==> config.mk <==
export PLATFORM = ihp-sg13g2
export DESIGN_NAME = sample_ctrl
export DESIGN_NICKNAME = d
export VERILOG_FILES = /design/src/rtl/sample_ctrl.sv
export SDC_FILE = /design/constraint.sdc
export NUM_CORES = 1
export LEC_CHECK = 0
export BUFFER_PORTS_ARGS = -buffer_cell sg13g2_buf_2
export CAP_MARGIN = 40
export CELL_PAD_IN_SITES_DETAIL_PLACEMENT = 1
export CELL_PAD_IN_SITES_GLOBAL_PLACEMENT = 1
export CORE_AREA = 18 18 109 112
export DETAILED_ROUTE_END_ITERATION = 16
export DIE_AREA = 0 0 127 130
export GPL_TIMING_DRIVEN = 0
export PLACE_DENSITY = 0.73
export SLEW_MARGIN = 30
export SYNTH_ARGS = -nofsm -noshare
export SYNTH_HDL_FRONTEND = slang
export SYNTH_SLANG_ARGS = --single-unit
==> constraint.sdc <==
create_clock -name clk -period 1.2 [get_ports clk]
set_clock_uncertainty 0.2 [all_clocks]
set_input_delay 0.3 -clock clk [delete_from_list [all_inputs] [get_ports clk]]
set_output_delay 0.3 -clock clk [all_outputs]
set_load 0.01 [all_outputs]
==> src/rtl/sample_ctrl.sv <==
// Host-side sequencer for the sample counter: edge-detects data_ready, latches the sample,
// then pulses load_en and count_up and checks the counter flag once it has settled.
module sample_ctrl #(
  parameter int NUM_SAMPLES = 1000,
  parameter int CNT_W       = 10,
  parameter int DATA_W      = 16,
  parameter int SETTLE      = 2
) (
  input  logic              clk,
  input  logic              n_reset,
  input  logic              data_ready,
  input  logic [DATA_W-1:0] sample_data,
  input  logic              one_k_samples,
  output logic              count_up,
  output logic              load_en,
  output logic [DATA_W-1:0] sample_out,
  output logic              modwait,
  output logic [CNT_W-1:0]  sample_idx,
  output logic              done,
  output logic              err
);

  localparam int SW = (SETTLE > 2) ? $clog2(SETTLE) : 1;
  localparam logic [SW-1:0]    SETTLE_LAST = SW'(SETTLE - 1);
  localparam logic [CNT_W-1:0] IDX_MAX     = CNT_W'(NUM_SAMPLES);

  typedef enum logic [2:0] {
    S_IDLE, S_LOAD, S_COUNT, S_SETTLE, S_WAIT_LOW, S_DONE
  } state_t;

  state_t            state, state_nxt;
  logic              dr_prev;
  logic              armed;
  logic [SW-1:0]     settle_cnt;
  logic              new_smp;
  logic              at_limit;
  logic              err_set;

  logic              count_up_nxt, load_en_nxt, modwait_nxt, done_nxt, err_nxt;
  logic [DATA_W-1:0] sample_out_nxt;
  logic [CNT_W-1:0]  sample_idx_nxt;

  // A level held high across reset release must not count as a new sample:
  // data_ready has to be seen low once before the first edge is accepted.
  assign new_smp  = data_ready & ~dr_prev & armed;
  assign at_limit = (sample_idx == IDX_MAX);

  always_ff @(posedge clk or negedge n_reset) begin
    if (!n_reset) begin
      state      <= S_IDLE;
      dr_prev    <= 1'b0;
      armed      <= 1'b0;
      settle_cnt <= '0;
      count_up   <= 1'b0;
      load_en    <= 1'b0;
      modwait    <= 1'b0;
      done       <= 1'b0;
      err        <= 1'b0;
      sample_out <= '0;
      sample_idx <= '0;
    end else begin
      state      <= state_nxt;
      dr_prev    <= data_ready;
      if (!data_ready) armed <= 1'b1;
      settle_cnt <= (state == S_SETTLE) ? settle_cnt + SW'(1) : '0;
      count_up   <= count_up_nxt;
      load_en    <= load_en_nxt;
      modwait    <= modwait_nxt;
      done       <= done_nxt;
      err        <= err_nxt;
      sample_out <= sample_out_nxt;
      sample_idx <= sample_idx_nxt;
    end
  end

  always_comb begin
    state_nxt = state;
    err_set   = 1'b0;
    case (state)
      S_IDLE:  if (new_smp) state_nxt = S_LOAD;
      S_LOAD: begin
        err_set   = new_smp;
        state_nxt = S_COUNT;
      end
      S_COUNT: begin
        err_set   = new_smp;
        state_nxt = S_SETTLE;
      end
      S_SETTLE: begin
        err_set = new_smp;
        // Flag and local index are compared only once the counter has caught up.
        if (settle_cnt == SETTLE_LAST) begin
          if (at_limit && one_k_samples) begin
            state_nxt = S_DONE;
          end else begin
            if (at_limit != one_k_samples) err_set = 1'b1;
            state_nxt = S_WAIT_LOW;
          end
        end
      end
      S_WAIT_LOW: begin
        err_set = new_smp;
        if (!data_ready) state_nxt = S_IDLE;
      end
      S_DONE:  state_nxt = S_DONE;
      default: state_nxt = S_IDLE;
    endcase
  end

  always_comb begin
    count_up_nxt   = (state_nxt == S_COUNT);
    load_en_nxt    = (state_nxt == S_LOAD);
    done_nxt       = (state_nxt == S_DONE);
    modwait_nxt    = (state_nxt == S_LOAD) || (state_nxt == S_COUNT) ||
                     (state_nxt == S_SETTLE) || (state_nxt == S_WAIT_LOW);
    err_nxt        = err | err_set;
    sample_out_nxt = sample_out;
    sample_idx_nxt = sample_idx;
    if (state == S_IDLE && new_smp) sample_out_nxt = sample_data;
    if (state == S_LOAD && !at_limit) sample_idx_nxt = sample_idx + CNT_W'(1);
  end

endmodule

==> metrics.cfg, run 1 <==
[placement]
place_area_um2=3290
gp_congestion=0.483
dp_cells=176
dp_hpwl_um=4510
place_worst_setup_slack_ns=-0.612
io_buffers=50

[sta]
hold_violations=0
fanout_violations=0
period_share_pct=101
rsz0062_at_grt=true
setup_viol=2
slew_headroom_pct=90.0
fin_ws_ns=-0.0161
worstMarginPinSlew_ns=0.251
layout_min_cycle_time_ns=1.22
fmax_mhz=822
tns_ns=-0.0178
slew_violations=0
whs_ns=0.0263

[clock_network]
insertion_delay_ns=0.23
clock-sinks=37
cts.htree.levels=3
path_clk_slew_ns=0.04
cts_root_buf=buf_4
cts_tree=done
cts_buffer_depth=2
cts_buffers=9

[floorplan]
die_w_um=127
dieHeight_um=130
die_area_um2=16500
initial_utilization_pct=33.7
rows=24
design.portCount=51
taps=0
core_um2=8230

[status]
status=finished, violations left
failed_checks=setup timing

[power]
vdd_drop_max_v=0.00435
internal_power_mw=3.15
p_seq_share_pct=60.7
sw_frac_of_total_pct=22.9
clkPwrFrac_pct=13.7
combPwrFrac_pct=25.6
power.density_nw_per_um2=1090
power_leakage_nw=284
p_switching_uw=937
finalPower_mw=4.09

[synthesis]
yosys_warnings=1
synth_cell_types=26
synthTopCellsByArea=dfrbpq_1 65%, mux2_1 10%, xnor2_1 4.2%, nand2_1 2.1%, xor2_1 1.6%
yosys-top-cells-count=37 x dfrbpq_1, 16 x mux2_1, 8 x nand2_1, 8 x xnor2_1, 6 x inv_1
synthCells=117
synth_area_um2=2780
ys.flop_type=dfrbpq_1
synth_top_cell_area_share_pct=65.3
synth_fp_nets=137
synth_top_area_cell=dfrbpq_1
ys_seq_area_share_pct=65.3
avgSynthCellArea_um2=23.7
yosysMostFrequentCell=dfrbpq_1
ys_seq_elements=37

[finish]
final_util_pct=45.5
nets=228
multiInputGateArea_um2=925
fill_cells=556
syn2layout_area_growth_pct=34.8
final_cell_count_no_fill=209
register_area_um2=1830
drive_gt1_share_pct=40.7
antenna-diode-count=0
finish.instance_area_um2=3740

[drt]
drtAntennaViolNets=0
wl_per_cell_um=28.7
drc=0
routed_wl_um=6010
first_iter_violations=64
vias=1144
viasPerCell=5.47
drt_pass1_iterations=4

[setup_path]
startpoint_type=flip-flop
cp_max_fo=3
required_ns=1.10
crit_type=reg -> reg
cp.arrival_ns=1.12
end_kind=flip-flop

[grt]
grt_usage_pct=5.09
antenna_found_initial=0
grt_pass1_vias=1239
grt_pass1_wl_um=8810
grt_max_degree=9
overflow=0

[job]
drv_cap=0

[worst_hold_path]
worst_hold_path_type=in -> reg

==> power by group through the flow <==
stage | registers, mW | logic, mW | clock network [mW]
4_1_cts | 2.48 | 1.06 | 0.584
5_1_grt | 2.53 | 1.15 | 0.629
2_1_floorplan | 2.53 | 0.441 | 0
3_3_place_gp | 2.48 | 0.901 | 0
3_5_place_dp | 2.49 | 0.964 | 0
6_report | 2.48 | 1.04 | 0.561
==> cell usage in the layout (no fill, tap or decap) <==
cell	count
a21o_1	2
a21oi_1	1
a21oi_2	1
a22oi_1	2
and2_1	2
and3_1	2
buf_1	21
buf_16	2
buf_2	55
buf_4	11
buf_8	1
dfrbpq_1	30
dfrbpq_2	7
dlygate4sd3_1	1
inv_1	8
inv_2	1
mux2_1	16
nand2_1	8
nand2b_1	4
nand2b_2	1
nand3_1	2
nand3b_1	2
nand4_1	3
nor2_1	1
nor2_2	1
nor2b_1	2
nor2b_2	1
nor3_1	1
nor3_2	3
nor4_1	1
nor4_2	1
o21ai_1	1
or2_1	3
xnor2_1	8
xor2_1	3
==> state kept, by name (all words and copies together) (netlist names) <==
signal / cells
armed: 1
sample_out: 16
modwait: 1
settle_cnt: 1
done: 1
count_up: 1
load_en: 1
sample_idx: 10
err: 1
state: 3
dr_prev: 1
==> cell type report <==
cell class / instances / area share (%)
inverter: 6 / 0.921
buffer: 2 / 1.60
timing repair buffer: 80 / 20.1
multi-input combinational: 72 / 24.7
clock inverter: 3 / 0.436
clock buffer: 9 / 3.49
sequential: 37 / 48.8
==> repair_timing <==
item,4_1_cts,5_1_grt
pin swaps,4,6
setup buffers,10,11
endpoints found under the setup margin,22,31
gates resized for setup,21,7
hold buffers,1,0
endpoints found under the hold margin,1,0
==> path summary, 6_finish.rpt <==
check	from	endpoint	depth (start not counted)	slack, ns
max	sample_idx[8]	done	5	-0.02
min	data_ready	armed	2	0.03
max reg2reg	sample_idx[8]	done	5	-0.02
min reg2reg	sample_idx[4]	sample_idx[4]	1	0.11
max in group asynchronous	n_reset	sample_idx[3]	4	0.07
min in group asynchronous	n_reset	sample_out[8]	2	0.22
==> metal layers <==
metal	routed length [µm]	GRT usage (%)	vias to the layer above
Metal2	3500	13.2	530
Metal5	0	0	-
Metal4	10	0	0
Metal3	2500	7.75	2
Metal1	-	-	612
==> cells by family after synthesis <==
logic type | after synthesis | share of synthesized area, %
AND/OR/NAND/NOR | 38 | 13.6
flip-flops | 37 | 65.3
multiplexers | 16 | 10.5
XOR/XNOR | 11 | 5.75
buffers and inverters | 8 | 2.22
AO/OA/AOI/OAI | 7 | 2.68
==> critical path, stage by stage, from the launching register on <==
cell and delay (ns):
dfrbpq_2 0.20, nand4_1 0.17, nor4_2 0.20, nand3_1 0.16, buf_1 0.11, a21oi_2 0.06
No activity file was read; power rests on OpenSTA's default activity.
==> inputs of run 2 (changes only) <==
--- a/config.mk
+++ b/config.mk
@@ -9,11 +9,11 @@
 export CAP_MARGIN = 40
 export CELL_PAD_IN_SITES_DETAIL_PLACEMENT = 1
 export CELL_PAD_IN_SITES_GLOBAL_PLACEMENT = 1
-export CORE_AREA = 18 18 109 112
+export CORE_AREA = 18 18 106 109
 export DETAILED_ROUTE_END_ITERATION = 16
-export DIE_AREA = 0 0 127 130
+export DIE_AREA = 0 0 124 127
 export GPL_TIMING_DRIVEN = 0
-export PLACE_DENSITY = 0.73
+export PLACE_DENSITY = 0.77
 export SLEW_MARGIN = 30
 export SYNTH_ARGS = -nofsm -noshare
 export SYNTH_HDL_FRONTEND = slang
==> run 2 against run 1 <==
Effect of this change: the flow still finishes with violations (setup timing); utilization rose by 4.7 points; clock power grew 1%; critical path depth grew 7; combinational power about the same; hold slack about the same; die area is 4.6% lower; maximum frequency shrank 7.4%; final area is 1.7% higher; first-iteration DRC count grew 36%; register-to-register slack lost 0.097 ns; via count grew 2.2%; non-clock buffer count is 3 higher; largest cell class unchanged.
==> metrics.cfg, run 2 (synthesis gave the netlist of run 1 again) <==
[power]
sw_frac_of_total_pct=23.1  ; +0.21 points
internal_power_mw=3.16  ; +0.33%
power.density_nw_per_um2=1080  ; -1.1%
p_seq_share_pct=60.5  ; -0.2 points
vdd_drop_max_v=0.00694  ; +60%
clkPwrFrac_pct=13.8  ; about the same
power_leakage_nw=244  ; -14%
combPwrFrac_pct=25.6  ; about the same
p_switching_uw=951  ; +1.5%
finalPower_mw=4.11  ; +0.60%

[worst_hold_path]
min_path_cells=2  ; unchanged
worst_hold_path_type=in -> reg
min-delay-start=data_ready

[setup_path]
required_ns=1.12  ; +0.02 ns
critPathTopFamily=buffers and inverters
crit_start=armed
reg2reg_from=armed
crit_type=reg -> reg
crit_path_max_incr_delay_ns=0.20  ; about the same
crit_slowest_cell=dfrbpq_1
end_kind=flip-flop
startpoint_type=flip-flop
path_buf_inv=11  ; +10
crit_chain=buf_1 -> buf_1 -> buf_1 -> buf_1 -> buf_1 -> buf_1 -> buf_1 -> buf_1 -> buf_1 -> buf_1 -> buf_1 -> nand2b_1
path_common_cell=buf_1
r2r_cells=12  ; +7
cp.arrival_ns=1.23  ; +0.11 ns
cp_max_fo=2  ; -1
cp.depth=12  ; +7

[finish]
drive_gt1_share_pct=40.6  ; -0.10 points
antenna-diode-count=0  ; unchanged
layout_common_cells=54 x buf_2, 28 x dfrbpq_1, 23 x buf_1
final_util_pct=50.1  ; +4.7 points
largest_reg_flops=16  ; unchanged
final_cell_count_no_fill=212  ; +1.4%
largest_register=sample_out
fill_cells=497  ; -11%
reg_top3=sample_out: 16 flops, sample_idx: 10 flops, state: 3 flops
syn2layout_area_growth_pct=37.2
final_common_cell=buf_2
nets=231  ; +1.3%

[grt]
overflow=0  ; unchanged
grt_usage_pct=5.58  ; +0.49 points
grt_pass1_wl_um=9170  ; +4.0%
grt_max_degree=9  ; unchanged
antenna_found_initial=0  ; unchanged
grt_pass1_vias=1283  ; +3.6%

[drt]
wl_per_cell_um=29.4  ; +2.3%
viasPerCell=5.51  ; +0.74%
drc=0  ; unchanged
drtAntennaViolNets=0  ; unchanged
first_iter_violations=87  ; +36%
vias=1169  ; +2.2%
routed_wl_um=6230  ; +3.7%
drt_pass1_iterations=4  ; unchanged

[floorplan]
design.portCount=51  ; unchanged
initial_utilization_pct=36.6  ; +2.8 points
core_um2=7600  ; -7.7%
die_area_um2=15700  ; -4.6%
taps=0  ; unchanged
dieHeight_um=127  ; -2.3%
die_w_um=124  ; -2.4%
rows=23  ; -4.2%

[clock_network]
cts.htree.levels=3  ; unchanged
path_clk_slew_ns=0.05  ; about the same
cts_root_buf=buf_4
cts_buffers=9  ; unchanged
cts_buffer_depth=2  ; unchanged
cts_tree=done
clock-sinks=37  ; unchanged
insertion_delay_ns=0.23  ; about the same

[job]
drv_cap=0  ; unchanged

[placement]
dp_cells=176  ; unchanged
gp_congestion=0.526  ; +9.0%
dp_hpwl_um=4520  ; +0.34%
io_buffers=50  ; unchanged

[sta]
fanout_violations=0  ; unchanged
slew_violations=0  ; unchanged
slew_headroom_pct=90.5  ; +0.55 points
layout_min_cycle_time_ns=1.31  ; +0.0968 ns
rsz0062_at_grt=true
worstMarginPinSlew_ns=0.237  ; -0.0137 ns
whs_ns=0.0263  ; +0.0000139 ns
hold_violations=0  ; unchanged
fin_ws_ns=-0.113  ; -0.0968 ns
fmax_mhz=762  ; -7.4%
period_share_pct=109  ; +8.1 points
setup_viol=17  ; +15

[status]
failed_checks=setup timing
status=finished, violations left

## run 2: cell type report
cell class              count  area (µm²)  area share, %
multi-input cells          72         913           24.0
clock buffers               9         131           3.43
clock inverters             3        16.3          0.429
flip-flops and latches     37        1830           48.0
inverters                   6        34.5          0.905
repair buffers             83         826           21.7
plain buffers               2        59.9           1.57
## run 2: power groups by stage
stage / combinational, mW / clock [mW] / sequential, mW
floorplan: 0.441 / 0 / 2.53
global placement: 0.902 / 0 / 2.48
detailed placement: 0.969 / 0 / 2.48
CTS: 1.06 / 0.583 / 2.48
global route: 1.15 / 0.643 / 2.53
finish: 1.05 / 0.568 / 2.49
## run 2: timing repair
action                     CTS  global route
hold buffers                 1             0
pin swaps                    5             5
resized for setup           22             6
hold endpoints to repair     1             0
setup buffers               11            12
setup endpoints to repair   31            29
## run 2: worst paths after layout
path	slack [ns]	endpoint
worst max-delay path	-0.11	armed
worst min-delay path	0.03	armed
worst max register to register	-0.11	armed
worst min register to register	0.09	sample_idx[8]
max in group asynchronous	0.06	sample_out[11]
min in group asynchronous	0.24	sample_out[6]
## run 2: per-layer routing
metal	vias up	track usage, %	wire, µm
Metal2	546	14.8	3650
Metal4	0	0	51
Metal1	617	-	-
Metal3	6	8.45	2530
Metal5	-	0	0
## run 2: worst reg2reg max path, stage delays in order, from the launching register on
cell and delay [ns]:
dfrbpq_1 0.20, buf_1 0.08, buf_1 0.07, buf_1 0.06, buf_1 0.06, buf_1 0.06, buf_1 0.06, buf_1 0.07
buf_1 0.07, buf_1 0.07, buf_1 0.07, buf_1 0.07, nand2b_1 0.06
## run 2: per-stage QoR
step                setup slack (ns)  instance area [µm²]  TNS, ns
floorplan                    0.00876                 2780        0
global placement              -0.139                 3230    -1.54
detailed placement            -0.585                 3290   -12.13
CTS                          -0.0249                 3700   -0.137
global route                  -0.156                 3810    -2.38
finish                        -0.113                 3810   -0.669
==> inputs of run 3 (changes only) <==
--- a/config.mk
+++ b/config.mk
@@ -9,12 +9,13 @@
 export CAP_MARGIN = 40
 export CELL_PAD_IN_SITES_DETAIL_PLACEMENT = 1
 export CELL_PAD_IN_SITES_GLOBAL_PLACEMENT = 1
-export CORE_AREA = 18 18 106 109
+export CORE_AREA = 18 18 98 101
+export CTS_BUF_LIST = sg13g2_buf_2 sg13g2_buf_4 sg13g2_buf_8
 export DETAILED_ROUTE_END_ITERATION = 16
-export DIE_AREA = 0 0 124 127
+export DIE_AREA = 0 0 116 119
 export GPL_TIMING_DRIVEN = 0
-export PLACE_DENSITY = 0.77
-export SLEW_MARGIN = 30
+export PLACE_DENSITY = 0.87
+export SLEW_MARGIN = 20
 export SYNTH_ARGS = -nofsm -noshare
 export SYNTH_HDL_FRONTEND = slang
 export SYNTH_SLANG_ARGS = --single-unit
==> constraint.sdc (replaced) <==
create_clock -name clk -period 1.65 [get_ports clk]
set_clock_uncertainty 0.2 [all_clocks]
set_input_delay 0.4125 -clock clk [delete_from_list [all_inputs] [get_ports clk]]
set_output_delay 0.4125 -clock clk [all_outputs]
set_load 0.01 [all_outputs]
==> run 3 against run 2 <==
Effect of this change: the flow now finishes without violations; sequential share of layout area rose by 4.6 points; die area fell by 12%; hold slack improved by 0.066 ns; final cell count fell by 11%; count of clock-buffer cells in the layout did not move; global-route usage barely moved; sequential power fell by 28%; setup slack improved by 0.23 ns; non-clock buffer count fell by 24; flip-flop and latch count did not move; clock power fell by 29%.
==> metrics.cfg, run 3 (synthesis gave the netlist of run 1 again) <==
[setup_path]
r2r-end=sample_out[15]
r2r_cells=8  ; -4
cp.arrival_ns=1.43  ; +0.20 ns
startpoint_type=flip-flop
crit_type=reg -> reg
timing.reg2reg.setup_slack_ns=0.12  ; +0.23 ns
end_kind=flip-flop
cp_max_fo=8  ; +6
reg2reg_from=state[0]
required_ns=1.55  ; +0.43 ns

[grt]
antenna_found_initial=0  ; unchanged
overflow=0  ; unchanged
grt_pass1_vias=1177  ; -8.3%
grt_pass1_wl_um=8320  ; -9.3%
grt_max_degree=9  ; unchanged
grt_usage_pct=5.57  ; -0.012 points

[drt]
drc=0  ; unchanged
drtAntennaViolNets=0  ; unchanged
first_iter_violations=46  ; -47%
routed_wl_um=5310  ; -15%
vias=1085  ; -7.2%
viasPerCell=5.77  ; +4.7%
wl_per_cell_um=28.3  ; -3.9%
drt_pass1_iterations=3  ; -1

[power]
sw_frac_of_total_pct=22.8  ; -0.37 points
power.density_nw_per_um2=840  ; -22%
power_leakage_nw=183  ; -25%
internal_power_mw=2.23  ; -29%
clkPwrFrac_pct=13.9  ; about the same
p_switching_uw=658  ; -31%
vdd_drop_max_v=0.00668  ; -3.8%
combPwrFrac_pct=24.1  ; -1.5 points
p_seq_share_pct=62.0  ; +1.5 points

[clock_network]
cts_buffer_depth=2  ; unchanged
cts_buffers=9  ; unchanged
path_clk_slew_ns=0.04  ; about the same
insertion_delay_ns=0.21  ; -0.02 ns
cts_root_buf=buf_4
cts_tree=done
clock-sinks=37  ; unchanged
holdBufCountCts=0  ; -1
cts.htree.levels=3  ; unchanged
postCtsSetupRepairBufs=0  ; -11

[placement]
io_buffers=50  ; unchanged
dp_cells=176  ; unchanged
place_area_um2=3290  ; unchanged
dp_hpwl_um=4340  ; -3.9%
gp_congestion=0.530  ; +0.76%

[status]
status=finished, final reports clean

[sta]
hold_violations=0  ; unchanged
slew_violations=0  ; unchanged
setup_viol=0  ; -17
layout_min_cycle_time_ns=1.53  ; +0.219 ns
worstMarginPinSlew_ns=0.230  ; -0.00695 ns
rsz0062_at_grt=false
fmax_mhz=653  ; -14%
slew_headroom_pct=90.8  ; +0.28 points
period_share_pct=92.8  ; -17 points
fanout_violations=0  ; unchanged

[finish]
antenna-diode-count=0  ; unchanged
final_cell_count_no_fill=188  ; -11%
layout_common_cells=52 x buf_2, 37 x dfrbpq_1, 16 x mux2_1
fill_cells=401  ; -19%
syn2layout_area_growth_pct=24.1
largest_register=sample_out
largest_reg_flops=16  ; unchanged
final_util_pct=54.5  ; +4.3 points
reg_top3=sample_out: 16 flops, sample_idx: 10 flops, state: 3 flops
drive_gt1_share_pct=35.6  ; -4.9 points
nets=207  ; -10%
finish.instance_area_um2=3450  ; -9.5%
final_common_cell=buf_2

[floorplan]
core_um2=6330  ; -17%
rows=21  ; -8.7%
design.portCount=51  ; unchanged
taps=0  ; unchanged
die_area_um2=13800  ; -12%
die_w_um=116  ; -6.5%
initial_utilization_pct=43.9  ; +7.3 points
dieHeight_um=119  ; -6.3%

[worst_hold_path]
worst_hold_path_type=reg -> reg
min-delay-start=armed
min_path_cells=1  ; -1
hold-path-endpoint=armed

[job]
drv_cap=0  ; unchanged

run 3: cell count changes in the layout (fill, tap and decap cells not counted), moves of 2 or more:
cell	delta
buf_8	-2
dfrbpq_2	-9
buf_1	-16
buf_16	-3
dfrbpq_1	+9
buf_2	-2
run 3: cell type report:
type                            instances  area, µm²  area share, %
Clock inverter                          3       16.3          0.474
Timing Repair Buffer                   59        523           15.2
Buffer                                  2       29.0          0.843
Sequential cell                        37       1810           52.6
Inverter                                6       32.7          0.948
Multi-Input combinational cell         72        902           26.2
Clock buffer                            9        131           3.79
run 3: metrics by stage:
step,setup TNS [ns],power [mW],hold WS [ns],worst slack (ns)
finish,0,2.89,0.0923,0.118
global route,0,3.04,0.0979,0.00538
CTS,0,2.92,0.0924,0.0236
detailed placement,-1.67,2.52,0.0792,-0.237
global placement,0,2.47,0.0741,0.195
floorplan,0,2.16,0.0606,0.375
run 3: how the worst max path moves through the flow:
stage | start | end | slack (ns) | cells past startpoint
after floorplan | data_ready | sample_out[10] | 0.38 | 5
after global placement | data_ready | sample_out[8] | 0.19 | 6
after detailed placement | data_ready | sample_out[15] | -0.24 | 8
after CTS | state[0] | sample_out[15] | 0.02 | 8
after global routing | state[0] | sample_out[15] | 0.005 | 8
final | state[0] | sample_out[15] | 0.12 | 8
run 3: power groups by stage:
stage | Sequential (mW) | Clock (mW) | Combinational (mW)
floorplan | 1.84 | 0 | 0.321
global placement | 1.81 | 0 | 0.664
detailed placement | 1.81 | 0 | 0.704
CTS | 1.80 | 0.408 | 0.713
global route | 1.83 | 0.444 | 0.770
finish | 1.79 | 0.402 | 0.697
run 3: worst max-delay path, stage by stage, from the launching register on:
cell      delay, ns
dfrbpq_1       0.19
buf_1          0.15
inv_1          0.09
nand3b_1       0.06
buf_4          0.10
buf_2          0.15
buf_4          0.14
buf_2          0.14
mux2_1         0.19
run 3: per-layer routing:
layer	track usage [%]	vias to the layer above	wire length, µm
Metal3	8.23	4	2220
Metal4	0	0	18
Metal2	15.0	509	3070
Metal1	-	572	-
Metal5	0	-	0
run 3: timing repair:
action                     CTS  global route
pin swaps                    0             0
gates resized for setup      1             1
setup endpoints to repair    7             7
